==> config.mk <==
export PLATFORM = ihp-sg13g2
export DESIGN_NAME = tt_um_uart_transmitter
export DESIGN_NICKNAME = d
export VERILOG_FILES = /design/src/rtl/tt_um_uart_transmitter.sv
export SDC_FILE = /design/constraint.sdc
export NUM_CORES = 1
export LEC_CHECK = 0
export BUFFER_PORTS_ARGS = -buffer_cell sg13g2_buf_2
export CORE_AREA = 20 20 83 86
export CTS_CLUSTER_SIZE = 6
export DETAILED_ROUTE_END_ITERATION = 8
export DIE_AREA = 0 0 103 106
export GPL_ROUTABILITY_DRIVEN = 0
export HOLD_SLACK_MARGIN = 0.12
export PLACE_DENSITY = 0.7
export SYNTH_ARGS = -nofsm -noshare
export SYNTH_HDL_FRONTEND = slang
export SYNTH_SLANG_ARGS = --single-unit
==> constraint.sdc <==
create_clock -name clk -period 1.3 [get_ports clk]
set_input_delay 0.39 -clock clk [delete_from_list [all_inputs] [get_ports clk]]
set_output_delay 0.39 -clock clk [all_outputs]
set_load 0.005 [all_outputs]
==> src/rtl/tt_um_uart_transmitter.sv <==
// UART transmit engine: serializes one byte per valid/ready handshake into
// start bit, DATA_BITS data bits LSB-first, optional parity bit, STOP_BITS stop bits.
//
// Optional feature macro: UART_PARITY_EN (compiles in the PARITY state and parity bit).
//
// Ports:
//   clk        system clock, rising edge
//   rst        synchronous active-high reset
//   ena        active-high enable; low freezes divider, bit counter, FSM and tx
//   data_in    byte to send, latched on accept (only [DATA_BITS-1:0] used)
//   valid_in   data_in is valid
//   ready_out  can accept a byte this cycle (combinational from state)
//   tx         registered serial output, idle high
//   busy       frame in progress
module tt_um_uart_transmitter #(
  parameter int unsigned CLK_DIV    = 16,
  parameter int unsigned DATA_BITS  = 8,
  parameter int unsigned STOP_BITS  = 1,
  parameter int unsigned PARITY_ODD = 0
) (
  input  logic       clk,
  input  logic       rst,
  input  logic       ena,
  input  logic [7:0] data_in,
  input  logic       valid_in,
  output logic       ready_out,
  output logic       tx,
  output logic       busy
);

  localparam int unsigned DivW = (CLK_DIV > 2) ? $clog2(CLK_DIV) : 1;
  localparam logic [DivW-1:0] DivMax = DivW'(CLK_DIV - 1);
  localparam logic [2:0] LastData = 3'(DATA_BITS - 1);
  localparam logic [2:0] LastStop = 3'(STOP_BITS - 1);

  // Elaboration-time parameter legality check.
  if (CLK_DIV < 2 || CLK_DIV > 65535 || DATA_BITS < 5 || DATA_BITS > 8 ||
      STOP_BITS < 1 || STOP_BITS > 2 || PARITY_ODD > 1) begin : g_bad_params
    $error("tt_um_uart_transmitter: illegal parameter value");
  end

  typedef enum logic [2:0] {
    StIdle,
    StStart,
    StData,
`ifdef UART_PARITY_EN
    StParity,
`endif
    StStop
  } state_e;

  state_e          state_q, state_d;
  logic [DivW-1:0] div_q, div_d;
  logic [2:0]      bit_q, bit_d;
  logic [7:0]      shift_q, shift_d;
  logic            tx_q, tx_d;
`ifdef UART_PARITY_EN
  logic            par_q, par_d;
`endif

  logic accept;
  logic wrap;

  assign ready_out = (state_q == StIdle) & ena & ~rst;
  assign accept    = valid_in & ready_out;
  assign busy      = (state_q != StIdle);
  assign tx        = tx_q;
  assign wrap      = (div_q == DivMax);

  always_comb begin
    state_d = state_q;
    div_d   = div_q;
    bit_d   = bit_q;
    shift_d = shift_q;
    tx_d    = tx_q;
`ifdef UART_PARITY_EN
    par_d   = par_q;
`endif
    // Divider free-runs while a frame is in progress; bit advance happens on wrap.
    if (state_q != StIdle) begin
      div_d = wrap ? '0 : div_q + 1'b1;
    end
    unique case (state_q)
      StIdle: begin
        tx_d  = 1'b1;
        div_d = '0;
        if (accept) begin
          state_d                  = StStart;
          shift_d                  = '0;
          shift_d[DATA_BITS-1:0]   = data_in[DATA_BITS-1:0];
`ifdef UART_PARITY_EN
          par_d = (^data_in[DATA_BITS-1:0]) ^ 1'(PARITY_ODD);
`endif
        end
      end
      StStart: begin
        tx_d = 1'b0;
        if (wrap) state_d = StData;
      end
      StData: begin
        tx_d = shift_q[0];
        if (wrap) begin
          shift_d = shift_q >> 1;
          if (bit_q == LastData) begin
            bit_d = '0;
`ifdef UART_PARITY_EN
            state_d = StParity;
`else
            state_d = StStop;
`endif
          end else begin
            bit_d = bit_q + 1'b1;
          end
        end
      end
`ifdef UART_PARITY_EN
      StParity: begin
        tx_d = par_q;
        if (wrap) state_d = StStop;
      end
`endif
      StStop: begin
        tx_d = 1'b1;
        // Bit counter is reused to count stop-bit periods.
        if (wrap) begin
          if (bit_q == LastStop) begin
            bit_d   = '0;
            state_d = StIdle;
          end else begin
            bit_d = bit_q + 1'b1;
          end
        end
      end
      default: state_d = StIdle;
    endcase
  end

  always_ff @(posedge clk) begin
    if (rst) begin
      state_q <= StIdle;
      div_q   <= '0;
      bit_q   <= '0;
      shift_q <= '0;
      tx_q    <= 1'b1;
`ifdef UART_PARITY_EN
      par_q   <= 1'b0;
`endif
    end else if (ena) begin
      state_q <= state_d;
      div_q   <= div_d;
      bit_q   <= bit_d;
      shift_q <= shift_d;
      tx_q    <= tx_d;
`ifdef UART_PARITY_EN
      par_q   <= par_d;
`endif
    end
  end

endmodule

==> results of run 1 <==
==> stage by stage <==
step           hold slack (ps)  util, %  setup slack, ps  total power (W)
2_1_floorplan              270        -              111         0.000821
3_3_place_gp               286     55.7             67.5         0.000844
3_5_place_dp               287     55.7             98.0         0.000846
4_1_cts                    305     57.3             18.5          0.00105
5_1_grt                    320     57.6             12.6          0.00108
6_report                   302     57.6              112          0.00105
==> critical path: stages (launching register included) <==
cell      delay [ps]
dfrbpq_2         240
nor2_2           100
inv_1             80
nor3_2            80
buf_2            100
==> layer usage <==
layer | GRT usage (%) | up-vias
Metal2 | 12.1 | 401
Metal3 | 7.14 | 24
Metal1 | - | 481
Metal4 | 0 | 0
Metal5 | 0 | -
==> power breakdown <==
| part | internal [W] | switching, W | total (W) |
|---|---|---|---|
| logic | 0.0000308 | 0.0000377 | 0.0000685 |
| registers | 0.000760 | 0.00000797 | 0.000768 |
| clock network | 0.0000812 | 0.000129 | 0.000210 |
| total | 0.000872 | 0.000175 | 0.00105 |
==> area by class of cell <==
cell class	count	share of cell area, %
tie cells	18	6.01
flip-flops and latches	18	40.7
clock inverters	2	0.501
repair buffers	20	7.93
inverters	4	1.00
multi-input cells	88	41.7
clock buffers	5	2.09
==> cells in the final DEF, fill, tap and decap left out, types with 4 or more instances in the layout <==
master	instances
mux2_1	7
buf_2	20
tiehi	18
dfrbpq_1	16
o21ai_1	7
nor3_1	16
nand2b_1	4
inv_1	6
buf_1	5
nor2_1	8
a21oi_1	14
nand2_1	4
nand3_1	5
==> state kept, by name, indices dropped and copies added, names as in the netlist <==
signal / count
shift_q: 8
bit_q: 3
div_q: 4
tx: 1
state_q: 2
==> final timing paths <==
kind | slack [ps] | cells past startpoint | startpoint | to
hold / removal | 300 | 2 | shift_q[4]$_SDFFE_PP0P_ | shift_q[4]$_SDFFE_PP0P_
setup reg to reg | 270 | 4 | div_q[0]$_SDFFE_PP0P_ | bit_q[0]$_SDFFE_PP0P_
hold reg to reg | 300 | 2 | shift_q[4]$_SDFFE_PP0P_ | shift_q[4]$_SDFFE_PP0P_
setup / recovery | 110 | 4 | state_q[0]$_SDFFE_PP0P_ | ready_out
==> timing repair <==
item | in CTS | in global routing
resized for setup | 1 | 3
endpoints found under the setup margin | 1 | 1
hold endpoints to repair | 0 | 0
==> logic make-up (layout without fill, tap and decap cells) <==
group | count (synthesis) | after routing | share of synthesized area, %
xor+xnor | 2 | 2 | 1.53
compound gates | 25 | 25 | 12.7
mux | 7 | 7 | 6.69
simple gates | 54 | 54 | 26.3
other cells | 1 | 18 | 0.382
buf+inv | 11 | 31 | 6.02
flops | 18 | 18 | 46.4
==> flow_summary.yaml, run 1 <==
timing:
  post-route-min-period_ps: 1190
  drv_fanout: 0
  timing.final.hold_violations: 0
  drv_slew: 0
  grt_setup_unrepaired: "no"
  max_freq_ghz: 0.842
  period_share_pct: 91.4
  skew_ps: 8.93
  maxSlewHeadroom_pct: 90.1
  setup_viol: 0
  worst_slew_pin_slew_ps: 249
  finalSetupTns_ps: 0
clock_tree:
  htreeDepth: 2
  holdBufCountCts: 0
  cts-root-buf: "buf_2"
  worstSkewPairLatency_ps: 200
  clk_pin_slew_worst_paths_ps: 60
  tritoncts: "built"
  post_cts.repair.setup_buffers: 0
  cts.sink_count: 18
  cts_max_path_buffers: 2
  cts_buffers: 5
worst_setup_path:
  path_max_fanout: 8
  startpoint_type: "register"
  worst-setup-path-type: "reg2out"
  crit_arrival_ps: 800
  critPathCaptureType: "output pin"
  cp.required_ps: 910
placed_design:
  io_buffers: 14
  dp_hpwl_um: 2510
  place_area_um2: 2100
  place_inst: 148
power_and_ir_drop:
  p_per_area_nw_per_um2: 481
  peakVddDrop_mv: 2.32
  cellLeakagePower_nw: 106
routing:
  top_layer: "Metal4"
  metal2Wirelength_um: 1800
  ant_nets: 0
  routed_via_density: 5.85
  routedWlPerCell_um: 21.6
  metal4_length_um: 89
  num_vias: 906
  wl_um: 3350
  metal3_length_um: 1460
  drtIter0Drc: 42
  route.detailed.drc: 0
  drtPass1Iterations: 4
logic_synthesis:
  synth_cell_types: 29
  netlist_top_cells_area: "dfrbpq_1 (46%), nor3_1 (8.1%), a21oi_1 (6.7%)"
  yosysSeqAreaShare_pct: 46.4
  synth.avg_cell_area_um2: 16.1
  synthTopCellsByCount: "dfrbpq_1 (18), nor3_1 (17), a21oi_1 (14)"
  synth_warnings: 1
  yosysMostFrequentCell: "dfrbpq_1"
  ys_ff_latch: 18
  syn-instance-count: 118
  yosys.area.top_type: "dfrbpq_1"
  synth_flop_cell: "dfrbpq_1"
  synth_area_um2: 1900
  yosysTopAreaCellShare_pct: 46.4
job:
  cap_violations: 0
global_routing:
  grt-ovfl-total: 0
  grt_pass1_wl_um: 5460
  grt_usage_pct: 4.63
  grt_pass1_vias: 912
  antenna_found_initial: 0
  grt_max_degree: 9
layout:
  seq_area_um2: 885
  instances_no_fill: 155
  syn_to_final_growth_pct: 14.4
  nets: 167
  nFillCells: 220
  multi_input_area_um2: 907
  drive_gt1_share_pct: 17.4
  diodes: 0
  final_design_area_no_fill_um2: 2170
floorplan:
  fp-row-count: 16
  ios: 15
  core_um2: 3770
  die_h_um: 106
  initial_core_util_pct: 50.3
  dieArea_um2: 10900
  nWellTaps: 0
  die_w_um: 103
worst_hold_path:
  min_path_type: "reg2reg"
run_status:
  outcome: "finished clean"
Note: power is estimated with default switching activity, not from simulation.
==> inputs of run 2 (changes only) <==
--- a/config.mk
+++ b/config.mk
@@ -12,7 +12,7 @@
 export DIE_AREA = 0 0 103 106
 export GPL_ROUTABILITY_DRIVEN = 0
 export HOLD_SLACK_MARGIN = 0.12
-export PLACE_DENSITY = 0.7
+export PLACE_DENSITY = 0.74
 export SYNTH_ARGS = -nofsm -noshare
 export SYNTH_HDL_FRONTEND = slang
 export SYNTH_SLANG_ARGS = --single-unit
==> run 2 against run 1 <==
Clock power hardly changed. Non-clock buffer count stayed put. Routed wire length is 2.5% higher. Fmax is 0.17% lower. Utilization hardly changed. Design area hardly changed. Clock skew is 3.4 ps higher. Critical path depth stayed put. Sequential share of layout area hardly changed. Final cell count stayed put. Via count is 2.5% higher.
==> flow_summary.yaml, run 2 (same netlist as run 1, synthesis figures left out) <==
worst_setup_path:
  worstReg2RegEnd: "shift_q[2]$_SDFFE_PP0P_"
  slowest_delay_ps: 230
  critPathCaptureType: "output pin"
  cp.required_ps: 910
  cpMaxStageDelayCell: "dfrbpq_2"
  startpoint_type: "register"
  path_max_fanout: 8
  worst-setup-path-type: "reg2out"
  path_buf_inv: 2
  crit_arrival_ps: 800
  path_delay_family: "flip-flops"
  r2r_setup_slack_ps: 230
  worstPathCellList: "nor2_2 -> inv_1 -> nor3_2 -> buf_2"
  r2r_start: "div_q[0]$_SDFFE_PP0P_"
  reg2reg_depth: 4
routing:
  routedWlPerCell_um: 22.1
  metal4_length_um: 73
  drtIter0Drc: 42
  drtPass1Iterations: 4
  route.detailed.drc: 0
  metal2Wirelength_um: 1860
  wl_um: 3430
  routed_via_density: 5.99
  ant_nets: 0
  num_vias: 929
  metal3_length_um: 1490
global_routing:
  grt_max_degree: 9
  grt_pass1_vias: 911
  grt_pass1_wl_um: 5710
  grt_usage_pct: 4.90
  antenna_found_initial: 0
  grt-ovfl-total: 0
layout:
  post-route-util_pct: 57.5
  diodes: 0
  mostFrequentLayoutCells: "buf_2 (19), tiehi (18), nor3_1 (16), dfrbpq_1 (16), a21oi_1 (14)"
  layout_commonest_cell: "buf_2"
  instances_no_fill: 155
  nFillCells: 221
  nets: 167
  reg_top3: "shift_q (8), div_q (4), bit_q (3)"
  drive_gt1_share_pct: 16.8
  largest_register_ffs: 8
  syn_to_final_growth_pct: 14.3
  largest-register: "shift_q"
floorplan:
  die_h_um: 106
  fp-row-count: 16
  die_w_um: 103
  initial_core_util_pct: 50.3
  core_um2: 3770
  nWellTaps: 0
  ios: 15
  dieArea_um2: 10900
worst_hold_path:
  min_path_type: "reg2reg"
  min_delay_worst_endpoint: "shift_q[0]$_SDFFE_PP0P_"
  hold_depth: 2
  hold_start: "shift_q[0]$_SDFFE_PP0P_"
clock_tree:
  cts_buffers: 5
  holdBufCountCts: 0
  post_cts.repair.setup_buffers: 0
  cts-resized-gates: 1
  tritoncts: "built"
  cts.sink_count: 18
  htreeDepth: 2
  cts-root-buf: "buf_2"
  cts_max_path_buffers: 2
  clk_pin_slew_worst_paths_ps: 50
  worstSkewPairLatency_ps: 200
placed_design:
  dp_hpwl_um: 2590
  pre_cts_ws_ps: 65.3
  place_inst: 148
  io_buffers: 14
power_and_ir_drop:
  cellLeakagePower_nw: 106
  p_per_area_nw_per_um2: 482
  peakVddDrop_mv: 2.23
timing:
  finalSetupTns_ps: 0
  drv_slew: 0
  setup_viol: 0
  timing.final.hold_violations: 0
  drv_fanout: 0
  grt_setup_unrepaired: "no"
  maxSlewHeadroom_pct: 91.1
  max_freq_ghz: 0.840
  post-route-min-period_ps: 1190
  worst_slew_pin_slew_ps: 224
  skew_ps: 12.3
  period_share_pct: 91.5
  final.setup.worst_slack_ps: 110
job:
  cap_violations: 0
run_status:
  outcome: "finished clean"
-- run 2: cell count changes in the layout (fill, tap and decap cells not counted) --
cell | previous run | this run
buf_1 | 5 | 6
buf_2 | 20 | 19
-- run 2: final cells by class --
class	count	area, um^2	area share, %
Inverter	4	21.8	1.00
Tie cell	18	131	6.02
Multi-Input combinational cell	88	907	41.8
Clock inverter	2	10.9	0.501
Sequential cell	18	885	40.8
Clock buffer	5	45.4	2.09
Timing Repair Buffer	20	171	7.85
-- run 2: routing by layer --
layer | share of wire (%) | global-route usage [%]
Metal4 | 2.1 | 0.138
Metal5 | 0.20 | 0
Metal2 | 54 | 13.3
Metal3 | 43 | 7.14
-- run 2: worst reg2reg max path: cells and delay by family, from the launching register on --
kind | cells | stage delay, ps
AOI/OAI and AO/OA | 1 | 90
DFF | 1 | 240
and+or+nand+nor | 3 | 600
-- run 2: how the worst max path moves through the flow --
stage                         endpoint               startpoint  slack, ps  depth (start not counted)
3_5_place_dp   shift_q[1]$_SDFFE_PP0P_                      rst         70                          6
3_3_place_gp                 ready_out                      ena         60                          4
4_1_cts                      ready_out  state_q[0]$_SDFFE_PP0P_         50                          4
6_report                     ready_out  state_q[0]$_SDFFE_PP0P_        110                          4
5_1_grt                      ready_out  state_q[0]$_SDFFE_PP0P_         50                          4
2_1_floorplan                ready_out                      rst        110                          3
-- run 2: power by group --
group / switching (W) / internal (W) / total (W)
registers: 0.00000795 / 0.000760 / 0.000768
logic: 0.0000392 / 0.0000308 / 0.0000700
clock network: 0.000127 / 0.0000811 / 0.000208
total: 0.000174 / 0.000872 / 0.00105
-- run 2: through the flow --
stage          area [um^2]  hold WS, ps  total power [W]
3_3_place_gp          2100          287         0.000844
4_1_cts               2160          304          0.00105
6_report              2170          306          0.00105
5_1_grt               2170          315          0.00108
3_5_place_dp          2100          286         0.000846
2_1_floorplan         2020          270         0.000821
==> inputs of run 3 (changes only) <==
--- a/config.mk
+++ b/config.mk
@@ -5,6 +5,7 @@
 export SDC_FILE = /design/constraint.sdc
 export NUM_CORES = 1
 export LEC_CHECK = 0
+export ABC_AREA = 1
 export BUFFER_PORTS_ARGS = -buffer_cell sg13g2_buf_2
 export CORE_AREA = 20 20 83 86
 export CTS_CLUSTER_SIZE = 6
@@ -12,7 +13,7 @@
 export DIE_AREA = 0 0 103 106
 export GPL_ROUTABILITY_DRIVEN = 0
 export HOLD_SLACK_MARGIN = 0.12
-export PLACE_DENSITY = 0.74
+export PLACE_DENSITY = 0.73
 export SYNTH_ARGS = -nofsm -noshare
 export SYNTH_HDL_FRONTEND = slang
 export SYNTH_SLANG_ARGS = --single-unit
==> run 3 against run 2 <==
Power grew 17%. Critical endpoint unchanged. First-iteration DRC count grew 4.8%. Utilization down 0.62 points.
==> flow_summary.yaml, run 3 <==
floorplan:
  die_h_um: 106
  ios: 15
  initial_core_util_pct: 49.1
  fp-row-count: 16
  dieArea_um2: 10900
  core_um2: 3770
  nWellTaps: 0
  die_w_um: 103
clock_tree:
  holdBufCountCts: 0
  cts-root-buf: "buf_2"
  htreeDepth: 2
  tritoncts: "built"
  clk_pin_slew_worst_paths_ps: 60
  post_cts.repair.setup_buffers: 0
  cts_max_path_buffers: 2
  cts_buffers: 5
  worstSkewPairLatency_ps: 190
  cts-resized-gates: 0
  cts.sink_count: 18
worst_setup_path:
  r2r_start: "state_q[0]$_SDFFE_PP0P_"
  cp.required_ps: 910
  critPathCaptureType: "output pin"
  path_max_fanout: 5
  startpoint_type: "register"
  worst-setup-path-type: "reg2out"
  startpoint: "state_q[0]$_SDFFE_PP0P_"
  crit_arrival_ps: 810
global_routing:
  grt_max_degree: 9
  grt_pass1_vias: 905
  grt_pass1_wl_um: 4950
  grt-ovfl-total: 0
  grt_usage_pct: 4.15
  antenna_found_initial: 0
timing:
  hold_slack_ps: 308
  skew_ps: 6.39
  timing.final.hold_violations: 0
  setup_viol: 0
  drv_fanout: 0
  period_share_pct: 92.0
  drv_slew: 0
  finalSetupTns_ps: 0
  worst_slew_pin_slew_ps: 244
  maxSlewHeadroom_pct: 90.3
  post-route-min-period_ps: 1200
  grt_setup_unrepaired: "no"
  max_freq_ghz: 0.836
layout:
  syn_to_final_growth_pct: 16.0
  drive_gt1_share_pct: 17.1
  mostFrequentLayoutCells: "nand2_1 (22), buf_2 (20), a21oi_1 (19), dfrbpq_1 (18), tiehi (18)"
  largest-register: "shift_q"
  reg_top3: "shift_q (8), div_q (4), bit_q (3)"
  diodes: 0
  instances_no_fill: 170
  largest_register_ffs: 8
  post-route-util_pct: 56.9
  nets: 182
  layout_commonest_cell: "nand2_1"
logic_synthesis:
  netlist_top_cells_area: "dfrbpq_1 (48%), a21oi_1 (9.3%), nand2_1 (8.6%)"
  yosysTopAreaCellShare_pct: 47.6
  ys_ff_latch: 18
  synth_flop_cell: "dfrbpq_1"
  synthXorXnorAreaFrac_pct: 0
  synth_cell_types: 17
  yosysSeqAreaShare_pct: 47.6
  synthTopCellsByCount: "nand2_1 (22), a21oi_1 (19), dfrbpq_1 (18)"
  synth-simple-area-share_pct: 30.1
  muxShareOfSynthArea_pct: 0
  syn-instance-count: 131
  yosysMostFrequentCell: "nand2_1"
  synth_warnings: 1
  synth_area_um2: 1850
  synth_compound_area_share_pct: 15.2
  synth.avg_cell_area_um2: 14.1
  yosys.area.top_type: "dfrbpq_1"
  synth_comb_area_leader: "simple AND/OR/NAND/NOR gates"
worst_hold_path:
  min_path_type: "reg2reg"
  hold_start: "bit_q[2]$_SDFFE_PP0P_"
power_and_ir_drop:
  swShare_pct: 19.9
  cellLeakagePower_nw: 109
  peakVddDrop_mv: 9.91
  switchingPower_w: 0.000243
  p_int_w: 0.000978
  pwr-share-clk_pct: 16.3
  p_comb_share_pct: 15.4
  p_per_area_nw_per_um2: 569
  seqPwrFrac_pct: 68.2
routing:
  routedWlPerCell_um: 16.9
  drtPass1Iterations: 4
  num_vias: 875
  route.detailed.drc: 0
  ant_nets: 0
  drtIter0Drc: 44
  wl_um: 2880
  routed_via_density: 5.15
placed_design:
  place_inst: 163
  dp_hpwl_um: 2330
  io_buffers: 14
job:
  cap_violations: 0
run_status:
  outcome: "finished clean"
-- run 3: cell count changes after synthesis, sizes merged, moves of 4 or more --
cell,change
nor3,-11
inv,+9
a21oi,+4
nand2,+23
nor2b,+13
mux2,-7
buf,-4
o21ai,+5
-- run 3: worst paths after layout --
kind	end	slack (ps)	depth (start not counted)
setup / recovery	ready_out	100	4
hold reg to reg	bit_q[2]$_SDFFE_PP0P_	310	2
setup reg to reg	shift_q[1]$_SDFFE_PP0P_	260	7
hold / removal	bit_q[2]$_SDFFE_PP0P_	310	2
-- run 3: power by group through the flow --
stage	Combinational, W	Clock, W	Sequential, W
after floorplan	0.000148	0	0.000838
after global placement	0.000185	0	0.000845
after detailed placement	0.000188	0	0.000846
after CTS	0.000188	0.000210	0.000833
after global routing	0.000212	0.000231	0.000835
final	0.000189	0.000199	0.000834
-- run 3: critical path, cell delays in order, from the launching register on --
cell and delay [ps]:
dfrbpq_1 230, nor2_2 130, inv_1 80, nor3_1 90, buf_2 100
-- run 3: area by class of cell --
type	count	area, um^2
clock buffers	5	45.4
clock inverters	2	10.9
multi-input cells	96	838
tie cells	18	131
repair buffers	18	158
flip-flops and latches	18	882
fillers	220	1630
inverters	13	83.5
-- run 3: kinds of logic (layout without fill, tap and decap cells) --
family                 Yosys count  after routing
other                            1             18
AOI/OAI and AO/OA               31             31
and+or+nand+nor                 65             65
buffers and inverters           16             38
DFF                             18             18
-- run 3: routing by layer --
metal	GRT usage (%)	up-vias	wire length [um]
Metal1	-	495	-
Metal2	10.9	367	1610
Metal3	6.42	13	1230
Metal4	0	0	43
Metal5	0	-	0
-- run 3: through the flow --
step	worst slack [ps]	total power [W]	instance area [um^2]
after detailed placement	45.2	0.00103	2090
after floorplan	242	0.000986	1980
after global placement	93.1	0.00103	2090
final	104	0.00122	2150
after global routing	40.9	0.00128	2150
after CTS	96.3	0.00123	2150
